## src/rtl/mul_div_unit.sv

```systemverilog
// mul_div_unit: iterative signed multiply (radix-2 Booth) and, when the
// macro MUL_DIV_UNIT_DIV_EN is defined, signed restoring divide.
// One bit is processed per clock and WIDTH iterations complete an operation.
// The results are registered separately from the working accumulator, so
// z_hi, z_lo and div_by_zero hold the last completed result while the next
// operation is still iterating.
module mul_div_unit #(
  parameter int unsigned WIDTH = 32
) (
  input  logic             clk,
  input  logic             clr,
  input  logic             start,
  input  logic             op,
  input  logic [WIDTH-1:0] y_in,
  input  logic [WIDTH-1:0] bus_in,
  output logic             busy,
  output logic             done,
  output logic             div_by_zero,
  output logic [WIDTH-1:0] z_hi,
  output logic [WIDTH-1:0] z_lo
);

  localparam int unsigned CW = $clog2(WIDTH) + 1;

  typedef enum logic [1:0] {IDLE, RUN, DONE} state_t;

  state_t           state, state_nx;
  logic [CW-1:0]    cnt;
  logic [WIDTH:0]   acc_hi, hi_nx;
  logic [WIDTH-1:0] acc_lo, lo_nx;
  logic [WIDTH-1:0] mcand;
  logic             q1, q1_nx;
  logic [WIDTH:0]   m_ext, sum;
  logic [WIDTH-1:0] res_hi, res_lo;
  logic             accept, dz, last;

`ifdef MUL_DIV_UNIT_DIV_EN
  logic             op_q, neg_q, neg_r;
  logic [WIDTH:0]   sh;
  logic [WIDTH+1:0] trial;
  logic [WIDTH-1:0] y_mag, b_mag;

  assign accept = start && (state == IDLE);
  assign dz     = op && (bus_in == '0);
  assign y_mag  = y_in[WIDTH-1]   ? ('0 - y_in)   : y_in;
  assign b_mag  = bus_in[WIDTH-1] ? ('0 - bus_in) : bus_in;
`else
  assign accept = start && (state == IDLE) && !op;
  assign dz     = 1'b0;
`endif

  assign last = (cnt == CW'(WIDTH - 1));
  assign busy = (state == RUN);
  assign done = (state == DONE);

  // State register
  always_ff @(posedge clk or posedge clr) begin
    if (clr) state <= IDLE;
    else     state <= state_nx;
  end

  // Next-state logic; a divide by zero bypasses RUN entirely
  always_comb begin
    state_nx = state;
    unique case (state)
      IDLE: if (accept) state_nx = dz ? DONE : RUN;
      RUN:  if (last)   state_nx = DONE;
      DONE: state_nx = IDLE;
      default: state_nx = IDLE;
    endcase
  end

  // One iteration step plus the final, sign-corrected result of that step
  always_comb begin
    m_ext = {mcand[WIDTH-1], mcand};
    unique case ({acc_lo[0], q1})
      2'b01:   sum = acc_hi + m_ext;
      2'b10:   sum = acc_hi - m_ext;
      default: sum = acc_hi;
    endcase
    hi_nx  = {sum[WIDTH], sum[WIDTH:1]};
    lo_nx  = {sum[0], acc_lo[WIDTH-1:1]};
    q1_nx  = acc_lo[0];
    res_hi = hi_nx[WIDTH-1:0];
    res_lo = lo_nx;
`ifdef MUL_DIV_UNIT_DIV_EN
    sh    = {acc_hi[WIDTH-1:0], acc_lo[WIDTH-1]};
    trial = {1'b0, sh} - {2'b00, mcand};
    if (op_q) begin
      if (!trial[WIDTH+1]) begin
        hi_nx = trial[WIDTH:0];
        lo_nx = {acc_lo[WIDTH-2:0], 1'b1};
      end else begin
        hi_nx = sh;
        lo_nx = {acc_lo[WIDTH-2:0], 1'b0};
      end
      q1_nx  = 1'b0;
      res_lo = neg_q ? ('0 - lo_nx) : lo_nx;
      res_hi = neg_r ? ('0 - hi_nx[WIDTH-1:0]) : hi_nx[WIDTH-1:0];
    end
`endif
  end

  // Operand capture, iteration and result registers
  always_ff @(posedge clk or posedge clr) begin
    if (clr) begin
      cnt         <= '0;
      acc_hi      <= '0;
      acc_lo      <= '0;
      mcand       <= '0;
      q1          <= 1'b0;
      z_hi        <= '0;
      z_lo        <= '0;
      div_by_zero <= 1'b0;
`ifdef MUL_DIV_UNIT_DIV_EN
      op_q        <= 1'b0;
      neg_q       <= 1'b0;
      neg_r       <= 1'b0;
`endif
    end else if (accept) begin
      cnt    <= '0;
      acc_hi <= '0;
      q1     <= 1'b0;
`ifdef MUL_DIV_UNIT_DIV_EN
      op_q   <= op;
      if (op) begin
        if (dz) begin
          z_hi        <= y_in;
          z_lo        <= '1;
          div_by_zero <= 1'b1;
        end
        mcand  <= b_mag;
        acc_lo <= y_mag;
        neg_q  <= y_in[WIDTH-1] ^ bus_in[WIDTH-1];
        neg_r  <= y_in[WIDTH-1];
      end else begin
        mcand  <= y_in;
        acc_lo <= bus_in;
      end
`else
      mcand  <= y_in;
      acc_lo <= bus_in;
`endif
    end else if (state == RUN) begin
      acc_hi <= hi_nx;
      acc_lo <= lo_nx;
      q1     <= q1_nx;
      cnt    <= cnt + 1'b1;
      if (last) begin
        z_hi        <= res_hi;
        z_lo        <= res_lo;
        div_by_zero <= 1'b0;
      end
    end
  end

endmodule

```

## config.mk

```make
export PLATFORM = ihp-sg13g2
export DESIGN_NAME = mul_div_unit
export DESIGN_NICKNAME = d
export VERILOG_FILES = /design/src/rtl/mul_div_unit.sv
export SDC_FILE = /design/constraint.sdc
export NUM_CORES = 1
export LEC_CHECK = 0
export CORE_ASPECT_RATIO = 0.7
export CORE_MARGIN = 30
export CORE_UTILIZATION = 60
export DETAILED_ROUTE_END_ITERATION = 12
export DONT_BUFFER_PORTS = 1
export HOLD_SLACK_MARGIN = 0.15
export PLACE_DENSITY = 0.89
export SLEW_MARGIN = 30
export SYNTH_ARGS = -nofsm -noshare
export SYNTH_HDL_FRONTEND = slang
export SYNTH_SLANG_ARGS = --single-unit
export TNS_END_PERCENT = 100
```

## constraint.sdc

```tcl
create_clock -name clk -period 4.45 [get_ports clk]
set_input_delay 0.2225 -clock clk [delete_from_list [all_inputs] [get_ports clk]]
set_output_delay 0.2225 -clock clk [all_outputs]
set_load 0.1 [all_outputs]
```

# Word level (Yosys, flattened, before mapping)
# Index checks and enable logic that the tools add are counted.
# totals
ff_bits,170
elab_cells,38
# classes
reduce_logical,7
muxes,12
n_bitwise,1
n_eq_ne,7
add_sub_neg,3
# op_table
op,count
33-bit two-way mux,2
33-bit case mux with 2 select lines,1
32-bit two-way mux,2
33-bit adder,1
33-bit subtractor,1
6-bit two-way mux,2
"6-bit by 1-bit adder with 6-bit output, second input constant",1
"6-bit by 5-bit equality test with 1-bit output, second input constant",1
"2-bit by 1-bit equality test with 1-bit output, second input constant",2
"2-bit equality test, second input constant",2
2-bit two-way mux,2
2-bit case mux with 2 select lines,1
3-bit AND reduction,1
1-bit logical AND,2
2-bit zero test,1
1-bit two-way mux,2
"2-bit by 1-bit != test with 1-bit output, second input constant",1
"2-bit != test, second input constant",1
2-bit AND reduction,1
2-bit nonzero test,1
1-bit zero test,1
1-bit inverter,1

# Depth between registers and ports, before layout
# Gate-level depths: netlist of the first run.
# depth
word_depth,5
ltp_mapped,23

# Least setup slack after synthesis of the first run
# No wires, ideal clock.
# synth_timing
path_type,reg2reg
startpoint,register mcand[6]
endpoint,register acc_hi[29]
slack_ns,1.458
n_path_buf,5
t_required_ns,4.326
synth_period_minus_slack_ns,2.992
setup_time_ns,0.124
stages_incl_launch_ff,23
arrival_ns,2.868
path_cell_list,dfrbpq_1 -> buf_8 -> nor4_2 -> nand4_1 -> buf_4 -> or3_1 -> buf_4 -> mux2_1 -> nor2_1 -> a221oi_1 -> nand2b_1 -> nand3_1 -> a21o_1 -> nor4_2 -> nor4_2 -> a221oi_1 -> buf_4 -> nor4_1 -> nor4_2 -> a22oi_1 -> buf_2 -> and4_1 -> or4_1
# synth_between
elab_chain_len,4
elab_cells_between_ends,5
# synth_rtl
element,line_no,text
from (decl),31,logic [WIDTH-1:0] mcand;
from (signal assigned),141,mcand <= y_in;
33-bit subtractor / 33-bit adder (equally long branches),"78, 77",
33-bit case mux with 2 select lines *,76,"unique case ({acc_lo[0], q1})"
33-bit two-way mux *,144,end else if (state == RUN) begin
33-bit two-way mux *,120,end else if (accept) begin
to (signal assigned),145,acc_hi <= hi_nx;
to (decl),29,"logic [WIDTH:0] acc_hi, hi_nx;"
# Every way passes the cells marked *; elsewhere a longest branch is shown, timed or not. The select of a mux whose other input is x is not followed.
# A chain may end at the register's enable or synchronous reset.

# Worst setup path after layout of the first run
# layout_timing
startpoint,register mcand[7]
endpoint,register acc_hi[29]
# Same word-level chain as after synthesis.

==> impl_metrics.tcl, run 1 <==
set metrics [dict create \
    status "finished, violations left" \
    failed_checks "fanout limit" \
    first_pass_iters 5 \
    num_rows 39 \
    nets 1455 \
    grt_remaining_overflow 0 \
    metal3_usage 0.138 \
    path_cells "nor4_2 -> nand4_1 -> nor4_2 -> nand3_1 -> nor2_2 -> a21oi_1 -> xnor2_1 -> and2_1 -> or3_1 -> nor3_1 -> nor4_2 -> a221oi_1 -> nor4_1 -> nor4_2 -> a22oi_1 -> a22oi_1 -> or4_1" \
    relSlewSlack 0.640 \
    synth_flop_cell "dfrbpq_1" \
    place_congestion 0.519 \
    critPathMaxStageDelay_ns 0.59 \
    finalCritPeriodShare 0.921 \
    rsz0062_at_grt "no" \
    numCtsBuffers 49 \
    antenna_found_initial 0 \
    cts_resized 0 \
    wl_per_cell_um 30.3 \
    clk_latency_ns 0.38 \
    hold_buffers 65 \
    drc_errors 0 \
    cts_max_path_buffers 3 \
    crit_fanout 8 \
    core_area_sq_mm 0.0314 \
    vdd_ir_drop_max_v 0.00617 \
    die_y_um 210 \
    tns_ns 0 \
    cp-start-kind "flip-flop" \
    r2r_start "mcand[7]" \
    grt_use_metal2 0.246 \
    cp.arrival_ns 4.34 \
    clkTransAtPathRegs_ns 0.03 \
    drv_fanout 1 \
    worstHoldStart "op" \
    ys_warn_count 1 \
    postCtsSetupBuffers 0 \
    worstSetupEndpointType "flip-flop" \
    clock_sinks 169 \
    pre_cts_slack_ns 0.543 \
    syn-num-nets 1333 \
    dr_wl_metal3_um 17400 \
    crit_start "mcand[7]" \
    drt_iter0_drc 731 \
    dieWidth_um 274 \
    syn2layout_area_growth_pct 13.4 \
    htree_levels 5 \
    grt_max_degree 17 \
    cts_root_buf "buf_8" \
    tap_cells 0 \
    use_metal4 0.00193 \
    avgSynthCellArea_sq_um 15.2 \
    wl_metal2_um 22200 \
    max_freq_ghz 0.244 \
    cts_tree "built" \
    criticalPathCategory "flip-flop to flip-flop" \
    route.metal4.wl_um 2700 \
    slew_viol_final 0 \
    wirelength_um 42300 \
    fin_area_sq_mm 0.0218 \
    tightestPinTransition_ns 0.904 \
    finClkSkew_ns 0.0151 \
    grt_first_pass_wirelength_um 65200 \
    cpMostUsedCell "nor4_2" \
    initial_core_util 0.611 \
    grt_pass1_vias 9470 \
    powerDensity_mw_per_mm2 435 \
    die_area_sq_mm 0.0574 \
    ys_seq_area_frac 0.431 \
    hold_viol 0 \
    port_buffers 0 \
    maxCapViolations 0 \
    vias 9747 \
    slowest_stage "nand4_1" \
    ant_nets 0 \
    fin_ws_ns 0.350 \
    grt_util_all_layers 0.0937 \
    io_pins 135 \
    post_dp_cell_area_sq_mm 0.0192 \
    setup_violations 0 \
    hpwl_um 31400 \
    period_needed_ns 4.10 \
    syn-cell-area_sq_mm 0.0192 \
    crit_required_ns 4.69 \
    worst_hold_path_type "primary input to flip-flop" \
    synth_cell_type_count 37 \
    synth-seq-cells 169 \
    synth_cells 1265 \
    diodes 0 \
    grt_busiest_layer "Metal2" \
    p_leak_nw 772 \
    viasPerCell 6.99 \
    layout-drive-gt1-share 0.0452 \
]
-- through the flow --
step	hold WS, ns	total power [mW]	util	instances
6_report	0.214	9.48	0.693	1394
5_1_grt	0.207	9.98	0.693	1394
4_1_cts	0.194	9.41	0.693	1394
3_5_place_dp	0.285	7.75	0.610	1271
3_3_place_gp	0.276	7.58	0.610	1271
2_1_floorplan	0.276	6.97	-	1265
-- worst max-delay path: cells and delay by family (launching register included) --
kind | cells | cell delay, ns
and+or+nand+nor | 12 | 2.94
xor gates and xnor gates | 1 | 0.15
DFF | 1 | 0.24
AOI/OAI and AO/OA | 4 | 0.64
-- Yosys cell counts (15+ instances only) --
cell,count,share of area
dfrbpq_1,169,0.43
nand2_1,164,0.062
o21ai_1,117,0.055
nor2_1,104,0.039
buf_1,101,0.038
xnor2_1,72,0.054
mux2_1,66,0.062
a22oi_1,63,0.036
a21oi_1,45,0.021
inv_1,44,0.012
nand3_1,41,0.019
nor3_1,37,0.017
a21o_1,28,0.019
a221oi_1,23,0.017
and2_1,23,0.011
nand2b_1,19,0.0090
xor2_1,19,0.014
or2_1,17,0.0080
buf_2,15,0.0071
-- final cells by class --
| class | count | area [sq um] |
|---|---|---|
| fill | 1368 | 9640 |
| tie | 1 | 7.26 |
| sequential | 169 | 8280 |
| inverter | 44 | 240 |
| clock inverter | 9 | 49.0 |
| clock buffer | 49 | 1500 |
| timing repair buffer | 193 | 1990 |
| multi-input combinational | 929 | 9710 |
-- path summary, 6_finish.rpt --
path | to | slack (ns) | cells after the start
max in group asynchronous | z_hi[4] | 2.73 | 7
max reg2reg | acc_hi[29] | 0.35 | 17
min in group asynchronous | acc_lo[30] | 0.52 | 2
min reg2reg | acc_lo[23] | 0.30 | 2
max | acc_hi[29] | 0.35 | 17
min | state[0] | 0.21 | 3
-- flip-flops by register name, indices dropped and copies added, names as in the netlist --
signal,cells
z_hi,32
z_lo,32
acc_hi,32
state,2
cnt,6
mcand,32
acc_lo,32
q1,1
-- routing by layer --
metal	up-vias	part of all wire
Metal5	-	0.00014
Metal4	2	0.064
Metal3	510	0.41
Metal2	4481	0.52
Metal1	4754	-
-- cell families (layout without fill, tap and decap cells) --
logic type | after synthesis | in the layout | share of synthesized area
AO/OA/AOI/OAI | 277 | 277 | 0.149
AND/OR/NAND/NOR | 495 | 495 | 0.226
XOR/XNOR | 91 | 91 | 0.0688
buffers and inverters | 166 | 295 | 0.0627
multiplexers | 66 | 66 | 0.0624
other | 1 | 1 | 0.000378
flip-flops | 169 | 169 | 0.431
-- layout by cell type, fill, tap and decap left out, types with 12 or more instances in the layout --
master	count
dfrbpq_1	169
nand2_1	164
buf_1	128
o21ai_1	117
nor2_1	104
xnor2_1	72
mux2_1	66
dlygate4sd3_1	65
a22oi_1	63
inv_1	53
a21oi_1	45
nand3_1	41
nor3_1	37
buf_8	33
a21o_1	28
a221oi_1	23
and2_1	23
nand2b_1	19
xor2_1	19
or2_1	17
buf_16	16
nor2b_1	14
nand4_1	12
-- power by group --
part	switching (mW)	total, mW	internal [mW]
Sequential	1.07	4.08	3.01
Combinational	2.23	3.82	1.59
Clock	0.511	1.58	1.07
Power figures use the tool's default switching activity.
==> inputs of run 2 (changes only) <==
--- a/config.mk
+++ b/config.mk
@@ -5,13 +5,14 @@
 export SDC_FILE = /design/constraint.sdc
 export NUM_CORES = 1
 export LEC_CHECK = 0
+export ABC_CLOCK_PERIOD_IN_PS = 4450
 export CORE_ASPECT_RATIO = 0.7
 export CORE_MARGIN = 30
-export CORE_UTILIZATION = 60
+export CORE_UTILIZATION = 35
 export DETAILED_ROUTE_END_ITERATION = 12
 export DONT_BUFFER_PORTS = 1
 export HOLD_SLACK_MARGIN = 0.15
-export PLACE_DENSITY = 0.89
+export PLACE_DENSITY = 0.61
 export SLEW_MARGIN = 30
 export SYNTH_ARGS = -nofsm -noshare
 export SYNTH_HDL_FRONTEND = slang
==> run 2 against run 1 <==
- the flow still finishes with violations (fanout limit)
- clock skew shrank 0.0021 ns
- register-to-register slack gained 0.28 ns
- design area rose by 3.2%
- count of clock-buffer cells in the layout unchanged
- wire length is 3.5% higher
- critical endpoint unchanged
- first-iteration DRC count decreased by 57%
- global-route usage is 2.8 points lower
- sequential power barely moved
- die area increased by 52%
- via count down 6.2%
- core utilization is 28 points lower
==> impl_metrics.tcl, run 2 (synthesis results as in run 1) <==
set metrics [dict create \
    status "finished, violations left" \
    failed_checks "fanout limit" \
    criticalPathCategory "flip-flop to flip-flop" \
    worst_hold_path_type "primary input to flip-flop" \
    tap_cells 0 \
    relSlewSlack 0.645 \
    io_pins 135 \
    setup_violations 0 \
    wirelength_um 43800 \
    slowest_stage "nand3_1" \
    crit_fanout 8 \
    max_freq_ghz 0.262 \
    maxCapViolations 0 \
    crit_required_ns 4.62 \
    port_buffers 0 \
    antenna_found_initial 0 \
    place_congestion 0.506 \
    grt_max_degree 17 \
    die_y_um 256 \
    grt_pass1_vias 9567 \
    rsz0062_at_grt "no" \
    postCtsSetupBuffers 0 \
    finalCritPeriodShare 0.857 \
    tightestPinTransition_ns 0.891 \
    dp.cells 1268 \
    grt_first_pass_wirelength_um 67600 \
    critical_path_buf_inv_count 1 \
    tns_ns 0 \
    final_common_cell "dfrbpq_1" \
    final_cells 1391 \
    clk_latency_ns 0.29 \
    cts_tree "built" \
    die_area_sq_mm 0.0870 \
    diodes 0 \
    dieWidth_um 340 \
    drv_fanout 1 \
    regToRegSetupSlack_ns 0.63 \
    worstSetupEndpointType "flip-flop" \
    viasPerCell 6.57 \
    first_pass_iters 4 \
    cp.arrival_ns 3.98 \
    vdd_ir_drop_max_v 0.00800 \
    wl_per_cell_um 31.5 \
    hold_ws_ns 0.242 \
    final_cell_mix "dfrbpq_1 (169), nand2_1 (164), buf_1 (125)" \
    syn2layout_area_growth_pct 17.1 \
    cts_root_buf "buf_16" \
    p_leak_nw 2110 \
    num_rows 51 \
    htree_levels 5 \
    cts_max_path_buffers 3 \
    cp-start-kind "flip-flop" \
    critPathMaxStageDelay_ns 0.36 \
    cpMostUsedCell "nor4_2" \
    grt_util_all_layers 0.0653 \
    nets 1452 \
    finClkSkew_ns 0.0131 \
    numCtsBuffers 49 \
    hold_viol 0 \
    vias 9141 \
    core_area_sq_mm 0.0539 \
    grt_remaining_overflow 0 \
    cts_resized 0 \
    period_needed_ns 3.82 \
    powerDensity_mw_per_mm2 447 \
    hpwl_um 34000 \
    critPathTopFamily "simple AND/OR/NAND/NOR gates" \
    hold_buffers 65 \
    drc_errors 0 \
    slew_viol_final 0 \
    initial_core_util 0.357 \
    clock_sinks 169 \
    ant_nets 0 \
    layout-drive-gt1-share 0.0453 \
    clkTransAtPathRegs_ns 0.02 \
    path_cells "nor4_2 -> nand4_1 -> buf_1 -> nor4_2 -> nand3_1 -> nor2_2 -> a21oi_1 -> xnor2_1 -> and2_1 -> or3_1 -> nor3_1 -> nor4_2 -> a221oi_1 -> nor4_1 -> nor4_2 -> a22oi_1 -> and4_1 -> or4_1" \
    drt_iter0_drc 316 \
]
-- run 2: changes by cell type in the layout (fill, tap and decap cells not counted) --
cell    before  now
buf_1      128  125
buf_16      16   49
buf_8       33    0
-- run 2: routing by layer --
| layer | GRT usage | wire [um] | vias up |
|---|---|---|---|
| Metal2 | 0.152 | 22200 | 4246 |
| Metal4 | 0.000293 | 957 | 2 |
| Metal3 | 0.113 | 20600 | 172 |
| Metal1 | - | - | 4721 |
| Metal5 | 0 | 15 | - |
-- run 2: tightest hold or removal path: cells and delay by family --
family	cells	cell delay [ns]
simple gates	2	0.15
compound gates	1	0.12
-- run 2: area by class of cell --
class	instances	area, sq um
inverters	44	240
flip-flops and latches	169	8280
repair buffers	190	1970
clock buffers	49	2220
fillers	3258	31400
multi-input cells	929	9710
tie cells	1	7.26
clock inverters	9	49.0
-- run 2: worst paths after layout --
path | from | endpoint | cells after the start
min | op | acc_lo[2] | 3
max in group asynchronous | clr | acc_lo[27] | 7
max | mcand[7] | acc_hi[29] | 18
max reg2reg | mcand[7] | acc_hi[29] | 18
min reg2reg | acc_hi[23] | acc_hi[23] | 2
min in group asynchronous | clr | z_hi[27] | 2
-- run 2: power breakdown --
group / internal [mW] / total [mW] / switching, mW
logic: 1.59 / 3.76 / 2.17
clock network: 1.60 / 2.22 / 0.617
registers: 3.01 / 4.08 / 1.07
total: 6.20 / 10.1 / 3.85
-- run 2: per-stage QoR --
stage	cell area (sq um)	utilization	setup slack (ns)	total power, mW
6_report	22500	0.417	0.635	10.1
5_1_grt	22500	0.417	0.282	10.7
4_1_cts	22500	0.417	0.666	10.1
3_5_place_dp	19100	0.355	0.697	7.79
3_3_place_gp	19100	0.355	0.809	7.72
2_1_floorplan	19200	-	1.15	6.97
